[src/rtl/multichannel_reciprocal_counter_if.sv]
// Wishbone slave bundle for the multichannel reciprocal counter.
interface multichannel_reciprocal_counter_if;
  logic [31:0] addr_i;
  logic [31:0] dat_i;
  logic        we_i;
  logic [3:0]  sel_i;
  logic        cyc_i;
  logic        stb_i;
  logic [31:0] dat_o;
  logic        ack_o;
  logic        err_o;

  modport master (
    output addr_i, dat_i, we_i, sel_i, cyc_i, stb_i,
    input  dat_o, ack_o, err_o
  );

  modport slave (
    input  addr_i, dat_i, we_i, sel_i, cyc_i, stb_i,
    output dat_o, ack_o, err_o
  );
endinterface

[src/rtl/multichannel_reciprocal_counter.sv]
// Reciprocal frequency counter: per channel, counts clk_i cycles over a programmable
// number of input periods. Inputs are synchronised into clk_i; Wishbone register access.
module multichannel_reciprocal_counter #(
  parameter int NUM_CH      = 4,
  parameter int CNT_W       = 32,
  parameter int EDGE_W      = 16,
  parameter int SYNC_STAGES = 2,
  parameter int TARGET_RST  = 1000
) (
  input  logic                            clk_i,
  input  logic                            ext_rst_i,
  multichannel_reciprocal_counter_if.slave bus,
  input  logic [NUM_CH-1:0]               signal_input,
  output logic                            irq_o,
  output logic [NUM_CH-1:0]               busy_o
);

  typedef enum logic [2:0] {ST_IDLE, ST_ARM, ST_COUNT, ST_DONE, ST_TOUT} state_t;

  localparam logic [CNT_W-1:0]  CNT_ONE  = CNT_W'(1);
  localparam logic [EDGE_W-1:0] EDGE_ONE = EDGE_W'(1);

  function automatic logic [CNT_W-1:0] sat_inc(input logic [CNT_W-1:0] v);
    return (&v) ? v : v + CNT_ONE;
  endfunction

  function automatic logic [31:0] byte_merge(input logic [31:0] old_v,
                                             input logic [31:0] new_v,
                                             input logic [3:0]  sel);
    logic [31:0] r;
    for (int b = 0; b < 4; b++)
      r[8*b +: 8] = sel[b] ? new_v[8*b +: 8] : old_v[8*b +: 8];
    return r;
  endfunction

  logic [NUM_CH-1:0][SYNC_STAGES-1:0] sync_p0;
  logic [NUM_CH-1:0]                  lvl_p1;
  logic [NUM_CH-1:0]                  edge_p1;

  state_t            state_q [NUM_CH];
  state_t            state_d [NUM_CH];
  logic [CNT_W-1:0]  ref_cnt_q [NUM_CH];
  logic [CNT_W-1:0]  wd_q [NUM_CH];
  logic [EDGE_W-1:0] ecnt_q [NUM_CH];
  logic [EDGE_W-1:0] tgt_q [NUM_CH];
  logic [CNT_W-1:0]  result_q [NUM_CH];

  logic [NUM_CH-1:0] done_q, tout_q, irq_en_q;
  logic [EDGE_W-1:0] target_q;
  logic [CNT_W-1:0]  timeout_q;

  logic              req, wr, abort, mapped;
  logic              hit_ctrl, hit_status, hit_target, hit_timeout, hit_res;
  logic [NUM_CH-1:0] start_req, clr_done, clr_tout;
  logic [NUM_CH-1:0] load_start, go_count, final_edge, set_done, set_tout, wd_exp;
  logic [31:0]       rdata;

  // Input stage p0: synchroniser chain; p1: registered rise detect
  always_ff @(posedge clk_i) begin
    if (!ext_rst_i) begin
      sync_p0 <= '0;
      lvl_p1  <= '0;
      edge_p1 <= '0;
    end else begin
      for (int ch = 0; ch < NUM_CH; ch++) begin
        sync_p0[ch] <= {sync_p0[ch][SYNC_STAGES-2:0], signal_input[ch]};
        lvl_p1[ch]  <= sync_p0[ch][SYNC_STAGES-1];
        edge_p1[ch] <= sync_p0[ch][SYNC_STAGES-1] & ~lvl_p1[ch];
      end
    end
  end

  always_comb begin
    req         = bus.cyc_i & bus.stb_i & ~bus.ack_o & ~bus.err_o;
    wr          = req & bus.we_i;
    hit_ctrl    = (bus.addr_i == 32'h0);
    hit_status  = (bus.addr_i == 32'h1);
    hit_target  = (bus.addr_i == 32'h2);
    hit_timeout = (bus.addr_i == 32'h3);
    hit_res     = 1'b0;
    for (int ch = 0; ch < NUM_CH; ch++)
      if (bus.addr_i == 32'h10 + 32'(ch)) hit_res = 1'b1;
    mapped    = hit_ctrl | hit_status | hit_target | hit_timeout | hit_res;
    abort     = wr & hit_ctrl & bus.sel_i[3] & bus.dat_i[31];
    start_req = (wr & hit_ctrl & bus.sel_i[0]) ? bus.dat_i[NUM_CH-1:0] : '0;
    clr_done  = (wr & hit_status & bus.sel_i[0]) ? bus.dat_i[NUM_CH-1:0] : '0;
    clr_tout  = (wr & hit_status & bus.sel_i[1]) ? bus.dat_i[8 +: NUM_CH] : '0;
  end

  always_comb begin
    rdata = '0;
    if (hit_ctrl)
      rdata[15:8] = 8'(irq_en_q);
    else if (hit_status)
      rdata[23:0] = {8'(busy_o), 8'(tout_q), 8'(done_q)};
    else if (hit_target)
      rdata = 32'(target_q);
    else if (hit_timeout)
      rdata = 32'(timeout_q);
    else
      for (int ch = 0; ch < NUM_CH; ch++)
        if (bus.addr_i == 32'h10 + 32'(ch)) rdata = 32'(result_q[ch]);
  end

  // Abort outranks the watchdog, which outranks a coincident final edge
  always_comb begin
    for (int ch = 0; ch < NUM_CH; ch++) begin
      state_d[ch]    = state_q[ch];
      load_start[ch] = 1'b0;
      go_count[ch]   = 1'b0;
      final_edge[ch] = 1'b0;
      set_done[ch]   = 1'b0;
      set_tout[ch]   = 1'b0;
      wd_exp[ch]     = (timeout_q != '0) && (wd_q[ch] == timeout_q - CNT_ONE);
      case (state_q[ch])
        ST_IDLE: begin
          if (start_req[ch] && !abort) begin
            state_d[ch]    = ST_ARM;
            load_start[ch] = 1'b1;
          end
        end
        ST_ARM: begin
          if (abort)
            state_d[ch] = ST_IDLE;
          else if (wd_exp[ch])
            state_d[ch] = ST_TOUT;
          else if (edge_p1[ch]) begin
            state_d[ch]  = ST_COUNT;
            go_count[ch] = 1'b1;
          end
        end
        ST_COUNT: begin
          if (abort)
            state_d[ch] = ST_IDLE;
          else if (wd_exp[ch])
            state_d[ch] = ST_TOUT;
          else if (edge_p1[ch] && (ecnt_q[ch] + EDGE_ONE == tgt_q[ch])) begin
            state_d[ch]    = ST_DONE;
            final_edge[ch] = 1'b1;
          end
        end
        ST_DONE: begin
          state_d[ch]  = ST_IDLE;
          set_done[ch] = ~abort;
        end
        ST_TOUT: begin
          state_d[ch]  = ST_IDLE;
          set_tout[ch] = ~abort;
        end
        default: state_d[ch] = ST_IDLE;
      endcase
    end
  end

  always_ff @(posedge clk_i) begin
    for (int ch = 0; ch < NUM_CH; ch++) begin
      if (!ext_rst_i) state_q[ch] <= ST_IDLE;
      else            state_q[ch] <= state_d[ch];
    end
  end

  always_comb begin
    for (int ch = 0; ch < NUM_CH; ch++)
      busy_o[ch] = (state_q[ch] != ST_IDLE);
  end

  // Measurement datapath; every field is loaded before it is consulted
  always_ff @(posedge clk_i) begin
    for (int ch = 0; ch < NUM_CH; ch++) begin
      if (load_start[ch]) begin
        tgt_q[ch] <= (target_q == '0) ? EDGE_ONE : target_q;
        wd_q[ch]  <= '0;
      end else if (state_q[ch] == ST_ARM || state_q[ch] == ST_COUNT) begin
        wd_q[ch] <= sat_inc(wd_q[ch]);
      end
      if (go_count[ch]) begin
        ref_cnt_q[ch] <= CNT_ONE;
        ecnt_q[ch]    <= '0;
      end else if (state_q[ch] == ST_COUNT) begin
        ref_cnt_q[ch] <= sat_inc(ref_cnt_q[ch]);
        if (edge_p1[ch]) ecnt_q[ch] <= ecnt_q[ch] + EDGE_ONE;
      end
    end
  end

  always_ff @(posedge clk_i) begin
    if (!ext_rst_i) begin
      done_q    <= '0;
      tout_q    <= '0;
      irq_en_q  <= '0;
      target_q  <= EDGE_W'(TARGET_RST);
      timeout_q <= '0;
      irq_o     <= 1'b0;
      for (int ch = 0; ch < NUM_CH; ch++) result_q[ch] <= '0;
    end else begin
      done_q <= set_done | (done_q & ~(clr_done | load_start));
      tout_q <= set_tout | (tout_q & ~(clr_tout | load_start));
      if (wr & hit_ctrl & bus.sel_i[1]) irq_en_q <= bus.dat_i[8 +: NUM_CH];
      if (wr & hit_target)
        target_q <= EDGE_W'(byte_merge(32'(target_q), bus.dat_i, bus.sel_i));
      if (wr & hit_timeout)
        timeout_q <= CNT_W'(byte_merge(32'(timeout_q), bus.dat_i, bus.sel_i));
      irq_o <= |((done_q | tout_q) & irq_en_q);
      for (int ch = 0; ch < NUM_CH; ch++) begin
        if (final_edge[ch])    result_q[ch] <= ref_cnt_q[ch];
        else if (set_tout[ch]) result_q[ch] <= '0;
      end
    end
  end

  // Bus response stage: one registered ack/err per accepted request
  always_ff @(posedge clk_i) begin
    if (!ext_rst_i) begin
      bus.ack_o <= 1'b0;
      bus.err_o <= 1'b0;
      bus.dat_o <= '0;
    end else begin
      bus.ack_o <= req & mapped;
      bus.err_o <= req & ~mapped;
      bus.dat_o <= (req & mapped & ~bus.we_i) ? rdata : '0;
    end
  end

endmodule

[src/flat_wrapper.sv]
// flat-port wrapper written by rule: the top's interface ports become plain ports
module multichannel_reciprocal_counter_flat 
#(
  parameter int NUM_CH      = 4,
  parameter int CNT_W       = 32,
  parameter int EDGE_W      = 16,
  parameter int SYNC_STAGES = 2,
  parameter int TARGET_RST  = 1000
)
  (clk_i, ext_rst_i, signal_input, irq_o, busy_o, bus_addr_i, bus_dat_i, bus_we_i, bus_sel_i, bus_cyc_i, bus_stb_i, bus_dat_o, bus_ack_o, bus_err_o);
  multichannel_reciprocal_counter_if bus_i ();
  input  logic clk_i;
  input  logic ext_rst_i;
  input  logic [NUM_CH-1:0] signal_input;
  output logic irq_o;
  output logic [NUM_CH-1:0] busy_o;
  input wire logic [$bits(bus_i.addr_i)-1:0] bus_addr_i;
  input wire logic [$bits(bus_i.dat_i)-1:0] bus_dat_i;
  input wire logic [$bits(bus_i.we_i)-1:0] bus_we_i;
  input wire logic [$bits(bus_i.sel_i)-1:0] bus_sel_i;
  input wire logic [$bits(bus_i.cyc_i)-1:0] bus_cyc_i;
  input wire logic [$bits(bus_i.stb_i)-1:0] bus_stb_i;
  output wire logic [$bits(bus_i.dat_o)-1:0] bus_dat_o;
  output wire logic [$bits(bus_i.ack_o)-1:0] bus_ack_o;
  output wire logic [$bits(bus_i.err_o)-1:0] bus_err_o;
  assign bus_i.addr_i = bus_addr_i;
  assign bus_i.dat_i = bus_dat_i;
  assign bus_i.we_i = bus_we_i;
  assign bus_i.sel_i = bus_sel_i;
  assign bus_i.cyc_i = bus_cyc_i;
  assign bus_i.stb_i = bus_stb_i;
  assign bus_dat_o = bus_i.dat_o;
  assign bus_ack_o = bus_i.ack_o;
  assign bus_err_o = bus_i.err_o;
  multichannel_reciprocal_counter #(.NUM_CH(NUM_CH), .CNT_W(CNT_W), .EDGE_W(EDGE_W), .SYNC_STAGES(SYNC_STAGES), .TARGET_RST(TARGET_RST)) u_core (.clk_i(clk_i), .ext_rst_i(ext_rst_i), .bus(bus_i), .signal_input(signal_input), .irq_o(irq_o), .busy_o(busy_o));
endmodule
[config.mk]
export PLATFORM = ihp-sg13g2
export DESIGN_NAME = multichannel_reciprocal_counter_flat
export DESIGN_NICKNAME = d
export VERILOG_FILES = /design/src/rtl/multichannel_reciprocal_counter_if.sv /design/src/rtl/multichannel_reciprocal_counter.sv /design/src/flat_wrapper.sv
export SDC_FILE = /design/constraint.sdc
export NUM_CORES = 1
export LEC_CHECK = 0
export ABC_AREA = 1
export BUFFER_PORTS_ARGS = -buffer_cell sg13g2_buf_2
export CAP_MARGIN = 20
export CELL_PAD_IN_SITES_DETAIL_PLACEMENT = 0
export CELL_PAD_IN_SITES_GLOBAL_PLACEMENT = 1
export CORE_ASPECT_RATIO = 1.25
export CORE_UTILIZATION = 30
export CTS_CLUSTER_DIAMETER = 150
export DETAILED_ROUTE_END_ITERATION = 6
export HOLD_SLACK_MARGIN = 0.15
export PLACE_DENSITY_LB_ADDON = 0.08
export SYNTH_ARGS = -nofsm -noshare
export SYNTH_HDL_FRONTEND = slang
export SYNTH_SLANG_ARGS = --single-unit
[constraint.sdc]
create_clock -name clk_i -period 4.26 [get_ports clk_i]
set_clock_uncertainty 0.1 [all_clocks]
set_input_delay 0 -clock clk_i [delete_from_list [all_inputs] [get_ports clk_i]]
set_output_delay 0 -clock clk_i [all_outputs]
set_load 0.005 [all_outputs]
==> results of run 1 <==
==> registers in the layout, summed over array words and instances (netlist names) <==
name,cells
u_core.bus.ack_o,1
u_core.bus.dat_o,32
u_core.bus.err_o,1
u_core.done_q,4
u_core.ecnt_q,64
u_core.edge_p1,4
u_core.irq_en_q,4
u_core.irq_o,1
u_core.lvl_p1,4
u_core.ref_cnt_q,128
u_core.result_q,128
u_core.state_q,12
u_core.sync_p0,8
u_core.target_q,16
u_core.tgt_q,64
u_core.timeout_q,32
u_core.tout_q,4
u_core.wd_q,128
==> routing by layer <==
| layer | up-vias | GRT usage [%] | part of all wire (%) |
|---|---|---|---|
| Metal4 | 12 | 0.0262 | 1.5 |
| Metal1 | 15500 | - | - |
| Metal2 | 12800 | 20.5 | 54 |
| Metal5 | - | 0 | 0.055 |
| Metal3 | 290 | 14.2 | 45 |
==> critical path: cells and delay by family <==
family	cells	cell delay, ns
AOI/OAI and AO/OA	1	0.12
buffers and inverters	11	2.39
and+or+nand+nor	9	1.59
==> power by group <==
| part | switching (mW) | internal (mW) |
|---|---|---|
| clock network | 1.91 | 3.34 |
| logic | 0.280 | 0.211 |
| registers | 0.0714 | 7.78 |
| total | 2.26 | 11.3 |
==> timing repair <==
| action | CTS | global route |
|---|---|---|
| endpoints found under the setup margin | 57 | 247 |
| setup buffers | 2 | 9 |
| pin swaps | 1 | 4 |
| hold buffers | 127 | 0 |
| hold endpoints to repair | 144 | 0 |
| gates resized for setup | 1 | 6 |
| cloned | 0 | 0 |
==> worst max-delay path by stage <==
stage | start | endpoint | cells past startpoint
after floorplan | u_core.wd_q[0][2] | u_core.wd_q[0][16] | 29
after global placement | u_core.timeout_q[1] | u_core.result_q[0][54] | 22
after detailed placement | u_core.timeout_q[1] | u_core.result_q[0][49] | 22
after CTS | u_core.timeout_q[1] | u_core.ecnt_q[1][2] | 23
after global routing | bus_cyc_i | u_core.wd_q[1][5] | 22
final | bus_cyc_i | u_core.wd_q[1][16] | 21
==> logic make-up (layout without fill, tap and decap cells) <==
kind of cell	count (synthesis)	in the layout	share of synthesized area (%)
multiplexers	3	3	0.0838
other	1	636	0.0112
XOR/XNOR	419	419	9.37
AO/OA/AOI/OAI	642	642	9.42
buffers and inverters	867	1085	10.5
AND/OR/NAND/NOR	1770	1770	22.7
flip-flops	635	635	47.9
==> metrics by stage <==
| step | instances | setup TNS [ns] | util [%] | cell area, µm² | setup WS, ns |
|---|---|---|---|---|---|
| 2_1_floorplan | 4971 | 0 | - | 69500 | 1.51 |
| 3_3_place_gp | 4953 | -3.44 | 31.7 | 68300 | -0.117 |
| 3_5_place_dp | 4953 | -4.89 | 31.7 | 68300 | -0.144 |
| 4_1_cts | 5180 | 0 | 34.8 | 74800 | 0.0356 |
| 5_1_grt | 5189 | 0 | 34.8 | 75000 | 0.0245 |
| 6_report | 5190 | 0 | 34.8 | 75000 | 0.289 |
==> synth_stat cells, types with 61 or more instances <==
master / instances
sg13g2_buf_2: 62
sg13g2_a21oi_1: 145
sg13g2_nand4_1: 99
sg13g2_nand3_1: 258
sg13g2_inv_1: 466
sg13g2_xnor2_1: 361
sg13g2_dfrbpq_1: 635
sg13g2_o21ai_1: 415
sg13g2_nand2_1: 900
sg13g2_nor2_1: 192
sg13g2_nor3_1: 93
sg13g2_buf_4: 61
sg13g2_buf_1: 222
==> cell type report <==
class                      count  area [µm²]
fill                       14300      140000
sequential                   635       31100
multi-input combinational   2834       27000
clock buffer                  98        4450
inverter                     477        2620
antenna                        1        5.44
timing repair buffer         510        5150
tie                          635        4610
==> metrics.cfg, run 1 <==
[status]
outcome=finished, violations left
violations_in_the_final_reports=fanout limit

[detailed_routing]
ant_nets=0
wl_metal4_um=2490
vias=28600
post_drt_via_cell_ratio=5.51
drt-metal2-wl_um=89200
drt-pass1-iter-count=5
wire_per_inst_um=32.0
routed-wl-metal3_um=74400
routed_wirelength_um=166000
drt_first_iter_violations=1323
drc=0

[logic_synthesis]
synth-main-ff-cell=sg13g2_dfrbpq_1
synth.yosys.seq_area_share_pct=47.9
synth.ff_latch_count=635
synth.cell_area_um2=64900
yosysWarningCount=1
synth_top_cells_by_area=sg13g2_dfrbpq_1 48%, sg13g2_nand2_1 10%, sg13g2_xnor2_1 8.1%
netlist_instances=4337
synth.top_cell.area_share_pct=47.9
synth_area_per_cell_um2=15.0
post-synth-top-area-cell=sg13g2_dfrbpq_1
yosys.cell_types.count=36

[floorplanning]
chipWidth_um=451
floorplan.io_pins=116
num_tap_cells=0
start_util_pct=30.2
chipHeight_um=555
row_count=137
core-area_um2=215000
floorplan_die_area_um2=250000

[sta]
hold_slack_ns=0.144
max_freq_mhz=252
finalCriticalPeriod_ns=3.97
worst_slew_pin_slew_ns=0.726
final_setup_violation_count=0
slew_headroom_pct=71.0
rsz0062_at_grt=false
max_fanout_violation_count=1
hold_violations=0
layout_worst_path_cycle_share_pct=93.2
finalMaxSlewViolations=0

[placed_design]
numPortBuffers=115
dp.final_hpwl_um=134000
gp_congestion=0.532

[power_and_ir_drop]
ir_worst_vdd_uv=12500
pwr_density_cell_nw_per_um2=181
total_power_mw=13.6
leakage_nw=9080

[flow_run]
drv_cap=0

[hold_path]
worstHoldPathCells=1
hold_start=u_core.lvl_p1[3]
hold_end=u_core.edge_p1[3]
hold_path_class=reg2reg

[setup_path]
worst-endpoint-required_ns=4.38
crit_path_launch_type=input port
crit_arrival_ns=4.09
critical-path-slowest-cell=sg13g2_dlygate4sd3_1
critical_path.cell_chain=dlygate4sd3_1 > buf_2 > dlygate4sd3_1 > nand2_1 > dlygate4sd3_1 > nor3_1 > inv_1 > nor2_1 > dlygate4sd3_1 > inv_1 > nor2_1 > inv_1 > nor3_1 > inv_1 > nand3_1 > nor2_2 > nor2b_1 > nand2_1 > buf_1 > buf_1 > o21ai_1
worst-setup-path-type=in2reg
worst_setup_ep_type=flop
rr_startpoint=u_core.timeout_q[1]
crit-reg2reg-capture=u_core.ref_cnt_q[0][27]
worstRegToRegCells=26
critPathMaxStageDelay_ns=0.45
worstPathMaxFanout=8
worst-r2r-setup-slack_ns=0.45

[cells_and_area]
area.growth.synth_to_final_pct=15.5
final_cell_mix=896 x sg13g2_nand2_1, 635 x sg13g2_dfrbpq_1, 635 x sg13g2_tiehi, 466 x sg13g2_inv_1, 415 x sg13g2_o21ai_1
most_frequent_standard_cell_in_the_layout_excluding_fill_and_tap_cells=sg13g2_nand2_1
drive_above_1_share_pct=6.57
num-nets-final=5267

[clock_tree]
tritoncts_clock_tree=done
clock-sinks=635
ctsLongestPathBuffers=3
cts_made_buffers=97
h-tree-depth=4
insertion_delay_ns=0.36
cts_root_buffer=sg13g2_buf_16
cts.reportedPaths.clkPinSlew_ns=0.03

[grt]
globalRoute.totalOverflow=0
initial_antenna_violation_count=3
grt_first_pass_wirelength_um=238000
first_global_vias=29800
grtUsageTotal_pct=8.55
largest_net_degree_at_the_start_of_global_routing=17

Note: power is estimated with default switching activity, not from simulation.
==> run 2: changes to the inputs <==
--- a/config.mk
+++ b/config.mk
@@ -5,7 +5,6 @@
 export SDC_FILE = /design/constraint.sdc
 export NUM_CORES = 1
 export LEC_CHECK = 0
-export ABC_AREA = 1
 export BUFFER_PORTS_ARGS = -buffer_cell sg13g2_buf_2
 export CAP_MARGIN = 20
 export CELL_PAD_IN_SITES_DETAIL_PLACEMENT = 0
==> metrics.cfg, run 2 <==
[clock_tree]
ctsLongestPathBuffers=3  ; unchanged
clock-sinks=635  ; unchanged
h-tree-depth=4  ; unchanged
post_cts_resized=0  ; -1
cts.reportedPaths.clkPinSlew_ns=0.03  ; about the same
cts_root_buffer=sg13g2_buf_16
insertion_delay_ns=0.38  ; +0.02 ns
tritoncts_clock_tree=done
cts_made_buffers=97  ; unchanged

[floorplanning]
chipHeight_um=596  ; +7.4%
num_tap_cells=0  ; unchanged
chipWidth_um=484  ; +7.3%
floorplan_die_area_um2=288000  ; +15%
start_util_pct=30.1  ; -0.032 points
floorplan.io_pins=116  ; unchanged
core-area_um2=251000  ; +17%
row_count=148  ; +8.0%

[grt]
globalRoute.totalOverflow=0  ; unchanged
initial_antenna_violation_count=7  ; +4
grtUsageTotal_pct=9.87  ; +1.3 points
grt_first_pass_wirelength_um=310000  ; +30%
first_global_vias=35800  ; +20%
largest_net_degree_at_the_start_of_global_routing=17  ; unchanged

[cells_and_area]
reg_top3=u_core.ref_cnt_q (128), u_core.result_q (128), u_core.wd_q (128)
finish.utilization_pct=33.3  ; -1.5 points
area.growth.synth_to_final_pct=10.5
num-nets-final=5747  ; +9.1%
final_cell_mix=635 x sg13g2_dfrbpq_1, 635 x sg13g2_tiehi, 430 x sg13g2_nor2_1, 411 x sg13g2_o21ai_1, 361 x sg13g2_buf_1
drive_above_1_share_pct=4.57  ; -2.0 points
layoutNonFillerInstCount=5675  ; +9.3%

[logic_synthesis]
post-synth-top-area-cell=sg13g2_dfrbpq_1
netlist_instances=5107  ; +18%
yosys.cell_types.count=35  ; -2.8%
yosysWarningCount=1  ; unchanged
xor_xnor_share_of_the_synthesized_area_pct=3.69  ; -5.7 points
synth.area.mux_share_pct=6.41  ; +6.3 points
synth_comb_area_leader=simple AND/OR/NAND/NOR gates
synth-main-ff-cell=sg13g2_dfrbpq_1
synth_commonest_cells=635 x sg13g2_dfrbpq_1, 551 x sg13g2_buf_1, 430 x sg13g2_nor2_1
synth_area_per_cell_um2=14.8  ; -1.2%
synth.cell_area_um2=75600  ; +16%
synth_top_cells_by_area=sg13g2_dfrbpq_1 41%, sg13g2_mux2_1 6.4%, sg13g2_buf_1 5.3%
synth_compound_gate_area_share_pct=11.9  ; +2.5 points
synth.ff_latch_count=635  ; unchanged
synth.top_cell.area_share_pct=41.2  ; -6.7 points
yosys.cell_count.top_type=sg13g2_dfrbpq_1
yosys.area_share.simple_pct=26.4  ; +3.6 points
synth.yosys.seq_area_share_pct=41.2  ; -6.7 points

[setup_path]
critPathMaxStageDelay_ns=0.52  ; +0.07 ns
worst-setup-path-type=in2reg
critical-path-slowest-cell=sg13g2_nand3_1
crit_family=buffers and inverters
crit_arrival_ns=3.87  ; -0.22 ns
critical_path.n_buffers_inverters=7  ; -4
worst_setup_ep_type=flop
worstPathMaxFanout=8  ; unchanged
crit_path_top_cell_by_count=sg13g2_dlygate4sd3_1
critical_path.cell_chain=dlygate4sd3_1 > buf_2 > nor2_1 > dlygate4sd3_1 > nand4_1 > dlygate4sd3_1 > or2_1 > buf_1 > nor3_1 > and2_1 > buf_1 > nand3_1 > mux2_1 > dlygate4sd3_1 > and2_1
worst-endpoint-required_ns=4.42  ; +0.04 ns
crit_path_launch_type=input port

[detailed_routing]
wire_per_inst_um=39.4  ; +23%
routed_wirelength_um=224000  ; +35%
vias=36000  ; +26%
drt-pass1-iter-count=5  ; unchanged
drt_first_iter_violations=2322  ; +76%
ant_nets=0  ; unchanged
drc=0  ; unchanged
post_drt_via_cell_ratio=6.35  ; +15%

[sta]
worst_slew_pin_slew_ns=0.777  ; +0.0507 ns
rsz0062_at_grt=false
max_fanout_violation_count=1  ; unchanged
max_freq_mhz=269  ; +7.0%
finalSetupTns_ns=0  ; unchanged
slew_headroom_pct=69.0  ; -2.0 points
layout_worst_path_cycle_share_pct=87.2  ; -6.1 points
final_setup_violation_count=0  ; unchanged
finalCriticalPeriod_ns=3.71  ; -0.258 ns
finalMaxSlewViolations=0  ; unchanged
hold_violations=0  ; unchanged

[power_and_ir_drop]
total_power_mw=14.9  ; +9.6%
leakage_nw=10800  ; +19%
ir_worst_vdd_uv=4800  ; -62%
pwr_density_cell_nw_per_um2=179  ; -1.6%

[status]
outcome=finished, violations left
violations_in_the_final_reports=fanout limit

[placed_design]
dp.final_hpwl_um=180000  ; +35%
placed_cells=5453  ; +10%
gp_congestion=0.579  ; +8.9%
numPortBuffers=115  ; unchanged

[flow_run]
drv_cap=0  ; unchanged

[hold_path]
hold_path_class=reg2reg

run 2: changes by cell type after synthesis, moves of 65 or more:
cell | before | now
sg13g2_nand2_1 | 900 | 332
sg13g2_buf_1 | 222 | 551
sg13g2_inv_1 | 466 | 199
sg13g2_mux2_1 | 3 | 267
sg13g2_xnor2_1 | 361 | 116
sg13g2_nor2_1 | 192 | 430
sg13g2_and2_1 | 26 | 214
sg13g2_and3_1 | 3 | 179
sg13g2_a21oi_1 | 145 | 273
sg13g2_a22oi_1 | 40 | 145
sg13g2_nor2b_1 | 23 | 97
sg13g2_buf_2 | 62 | 129
sg13g2_nand2b_1 | 36 | 102
sg13g2_and4_1 | 4 | 69
run 2: area by class of cell:
cell class,instances,area [µm²]
diodes,5,27.2
clock buffers,98,4420
clock inverters,1,7.26
fillers,16600,167000
inverters,199,1080
multi-input cells,3499,36500
flip-flops and latches,635,31100
tie cells,635,4610
repair buffers,603,5690
run 2: per-layer routing:
layer	vias up	wire length, µm	track usage (%)
Metal4	27	7750	0.361
Metal2	16900	118000	24.5
Metal3	841	97300	15.5
Metal1	18300	-	-
Metal5	-	185	0.00819
run 2: kinds of logic (layout without fill, tap and decap cells):
logic type	after synthesis	after routing
buf+inv	972	901
xor+xnor	192	192
compound gates	917	917
other cells	1	640
flops	635	635
mux	267	267
simple gates	2123	2123
run 2: path summary, 6_finish.rpt:
path	startpoint	to	slack, ns	cells past startpoint
hold / removal	u_core.lvl_p1[2]	u_core.edge_p1[2]	0.15	1
setup / recovery	bus_addr_i[9]	u_core.timeout_q[25]	0.55	15
hold reg to reg	u_core.lvl_p1[2]	u_core.edge_p1[2]	0.15	1
setup reg to reg	u_core.timeout_q[11]	u_core.ecnt_q[1][11]	0.61	13
run 2: where the power goes:
group / switching [mW] / internal, mW / total, mW
Sequential: 0.334 / 8.26 / 8.60
Clock: 1.97 / 3.33 / 5.31
Combinational: 0.590 / 0.407 / 0.997
Total: 2.90 / 12.0 / 14.9
run 2: what timing repair did:
| item | in CTS | in global routing |
|---|---|---|
| setup buffers | 0 | 0 |
| hold buffers | 118 | 0 |
| hold endpoints to repair | 161 | 0 |
run 2: worst reg2reg max path, delay by kind of cell, from the launching register on:
kind / cells / stage delay, ns
AND/OR/NAND/NOR: 7 / 2.10
buffers and inverters: 4 / 0.70
AO/OA/AOI/OAI: 2 / 0.43
flip-flops: 1 / 0.22
run 2: metrics by stage:
stage / hold slack, ns / area [µm²] / setup WS, ns
global placement: 0.0614 / 77100 / 0.681
CTS: 0.157 / 83500 / 0.614
floorplan: -0.00872 / 80200 / 1.96
detailed placement: 0.0589 / 77100 / 0.650
finish: 0.145 / 83500 / 0.547
global route: 0.176 / 83500 / 0.403
==> run 3: changes to the inputs <==
--- a/config.mk
+++ b/config.mk
@@ -14,7 +14,7 @@
 export CTS_CLUSTER_DIAMETER = 150
 export DETAILED_ROUTE_END_ITERATION = 6
 export HOLD_SLACK_MARGIN = 0.15
-export PLACE_DENSITY_LB_ADDON = 0.08
+export PLACE_DENSITY = 0.63
 export SYNTH_ARGS = -nofsm -noshare
 export SYNTH_HDL_FRONTEND = slang
 export SYNTH_SLANG_ARGS = --single-unit
==> metrics.cfg, run 3 (synthesized netlist as in run 2, its figures left out) <==
[detailed_routing]
wl_metal4_um=12300  ; +59%
drt_first_iter_violations=2705  ; +16%
routed_wirelength_um=203000  ; -9.3%
drt-metal2-wl_um=101000  ; -15%
highest_layer=Metal5
drc=0  ; unchanged
post_drt_via_cell_ratio=6.44  ; +1.5%
routed-wl-metal3_um=88200  ; -9.3%
vias=36600  ; +1.5%
wire_per_inst_um=35.7  ; -9.4%
drt-pass1-iter-count=5  ; unchanged
ant_nets=0  ; unchanged

[cells_and_area]
num-nets-final=5738  ; -0.16%
drive_above_1_share_pct=4.88  ; +0.31 points
finish.utilization_pct=33.6  ; +0.30 points
layoutNonFillerInstCount=5678  ; +0.053%
n_antenna_cell=0  ; -5
final_cell_mix=635 x sg13g2_dfrbpq_1, 635 x sg13g2_tiehi, 430 x sg13g2_nor2_1, 411 x sg13g2_o21ai_1, 351 x sg13g2_buf_1
fin_area_um2=84200  ; +0.91%
area.growth.synth_to_final_pct=11.5
reg_top3=u_core.ref_cnt_q (128), u_core.result_q (128), u_core.wd_q (128)

[power_and_ir_drop]
total_switching_power_mw=2.89  ; -0.19%
cellInternalPower_mw=12.6  ; +5.3%
power.combinational.fraction_pct=6.3  ; -0.4 points
ir_worst_vdd_uv=7170  ; +49%
p_seq_share_pct=55.2  ; -2.5 points
pwr-share-clk_pct=38.5  ; +2.9 points
leakage_nw=10800  ; about the same
total_power_mw=15.5  ; +4.3%
netSwitchingFraction_pct=18.6  ; -0.83 points
pwr_density_cell_nw_per_um2=184  ; +3.3%

[setup_path]
worst_setup_ep_type=flop
rr_startpoint=u_core.timeout_q[8]
crit_arrival_ns=3.92  ; +0.05 ns
critical_path_destination=u_core.result_q[0][126]
crit_path_top_cell_by_count=sg13g2_and4_1
worstPathMaxFanout=8  ; unchanged
worst-setup-path-type=reg2reg
crit_start=u_core.timeout_q[8]
worstRegToRegCells=11  ; -2
worst-r2r-setup-slack_ns=0.48  ; -0.13 ns
crit-reg2reg-capture=u_core.result_q[0][126]
critical-path-slowest-cell=sg13g2_nand4_1
critical_path.cell_chain=nor3_1 > nand4_1 > nor3_2 > a21oi_1 > xnor2_1 > and4_1 > and4_1 > nor2_1 > buf_8 > buf_1 > mux2_1
crit_path_launch_type=flop
worst-endpoint-required_ns=4.41  ; about the same
critPathMaxStageDelay_ns=0.54  ; +0.02 ns

[sta]
finalSetupTns_ns=0  ; unchanged
layout_worst_path_cycle_share_pct=88.6  ; +1.5 points
finalMaxSlewViolations=0  ; unchanged
hold_violations=0  ; unchanged
final_setup_violation_count=0  ; unchanged
slew_headroom_pct=69.1  ; about the same
finalCriticalPeriod_ns=3.78  ; +0.0629 ns
max_fanout_violation_count=1  ; unchanged
worst_slew_pin_slew_ns=0.775  ; -0.00168 ns
max_freq_mhz=265  ; -1.7%
rsz0062_at_grt=false

[floorplanning]
core-area_um2=251000  ; unchanged
chipHeight_um=596  ; unchanged
row_count=148  ; unchanged
num_tap_cells=0  ; unchanged
floorplan_die_area_um2=288000  ; unchanged
chipWidth_um=484  ; unchanged
floorplan.io_pins=116  ; unchanged
start_util_pct=30.1  ; unchanged

[grt]
largest_net_degree_at_the_start_of_global_routing=17  ; unchanged
globalRoute.totalOverflow=0  ; unchanged
initial_antenna_violation_count=3  ; -4
grtUsageTotal_pct=8.92  ; -0.95 points
first_global_vias=35500  ; -0.78%
grt_first_pass_wirelength_um=288000  ; -7.0%

[clock_tree]
post_cts_resized=0  ; unchanged
cts_made_buffers=99  ; +2.1%
tritoncts_clock_tree=done
insertion_delay_ns=0.37  ; about the same
cts.reportedPaths.clkPinSlew_ns=0.03  ; about the same
ctsLongestPathBuffers=3  ; unchanged
holdBufCountCts=117  ; -0.85%
cts_setup_buffers=0  ; unchanged
h-tree-depth=4  ; unchanged
cts_root_buffer=sg13g2_buf_16
clock-sinks=635  ; unchanged

[placed_design]
numPortBuffers=115  ; unchanged
placed_cells=5443  ; -0.18%
dp.final_hpwl_um=162000  ; -10%
place_area_um2=77000  ; about the same
gp_congestion=0.603  ; +4.2%

[flow_run]
drv_cap=0  ; unchanged

[status]
outcome=finished, violations left
violations_in_the_final_reports=fanout limit

[hold_path]
worstHoldPathCells=1  ; unchanged
hold_path_class=reg2reg

## run 3: per-layer routing
metal	up-vias	track usage (%)
Metal5	-	0.0679
Metal4	58	0.795
Metal3	1300	14.1
Metal2	16900	21.5
Metal1	18300	-
## run 3: per-stage QoR
stage                     hold WS (ns)  setup WS [ns]
after global placement          0.0556          0.615
after global routing             0.156          0.254
after detailed placement        0.0579          0.563
final                            0.131          0.484
after CTS                        0.151          0.529
after floorplan               -0.00872           1.96
## run 3: how the worst min path moves through the flow
stage	startpoint	to	slack, ns
finish	u_core.lvl_p1[3]	u_core.edge_p1[3]	0.13
global route	u_core.lvl_p1[3]	u_core.edge_p1[3]	0.16
CTS	u_core.lvl_p1[3]	u_core.edge_p1[3]	0.15
detailed placement	signal_input[2]	u_core.sync_p0[4]	0.06
global placement	signal_input[1]	u_core.sync_p0[2]	0.06
floorplan	signal_input[0]	u_core.sync_p0[0]	-0.009
## run 3: worst max-delay path, delay by kind of cell (launching register included)
kind / cells / cell delay, ns
simple gates: 6 / 2.32
mux: 1 / 0.21
xor+xnor: 1 / 0.16
buf+inv: 2 / 0.40
flops: 1 / 0.23
compound gates: 1 / 0.23
## run 3: power by group through the flow
stage	combinational (mW)	clock (mW)	sequential, mW
CTS	0.961	6.04	8.58
global route	1.09	6.28	8.62
detailed placement	0.905	0	8.64
finish	0.977	5.98	8.58
global placement	0.901	0	8.64
floorplan	0.928	0	8.36
## run 3: area by class of cell
class,count,area (µm²)
Clock inverter,1,5.44
Timing Repair Buffer,592,5620
Tie cell,635,4610
Inverter,199,1080
Clock buffer,117,5290
Multi-Input combinational cell,3499,36500
Fill cell,16500,167000
Sequential cell,635,31100
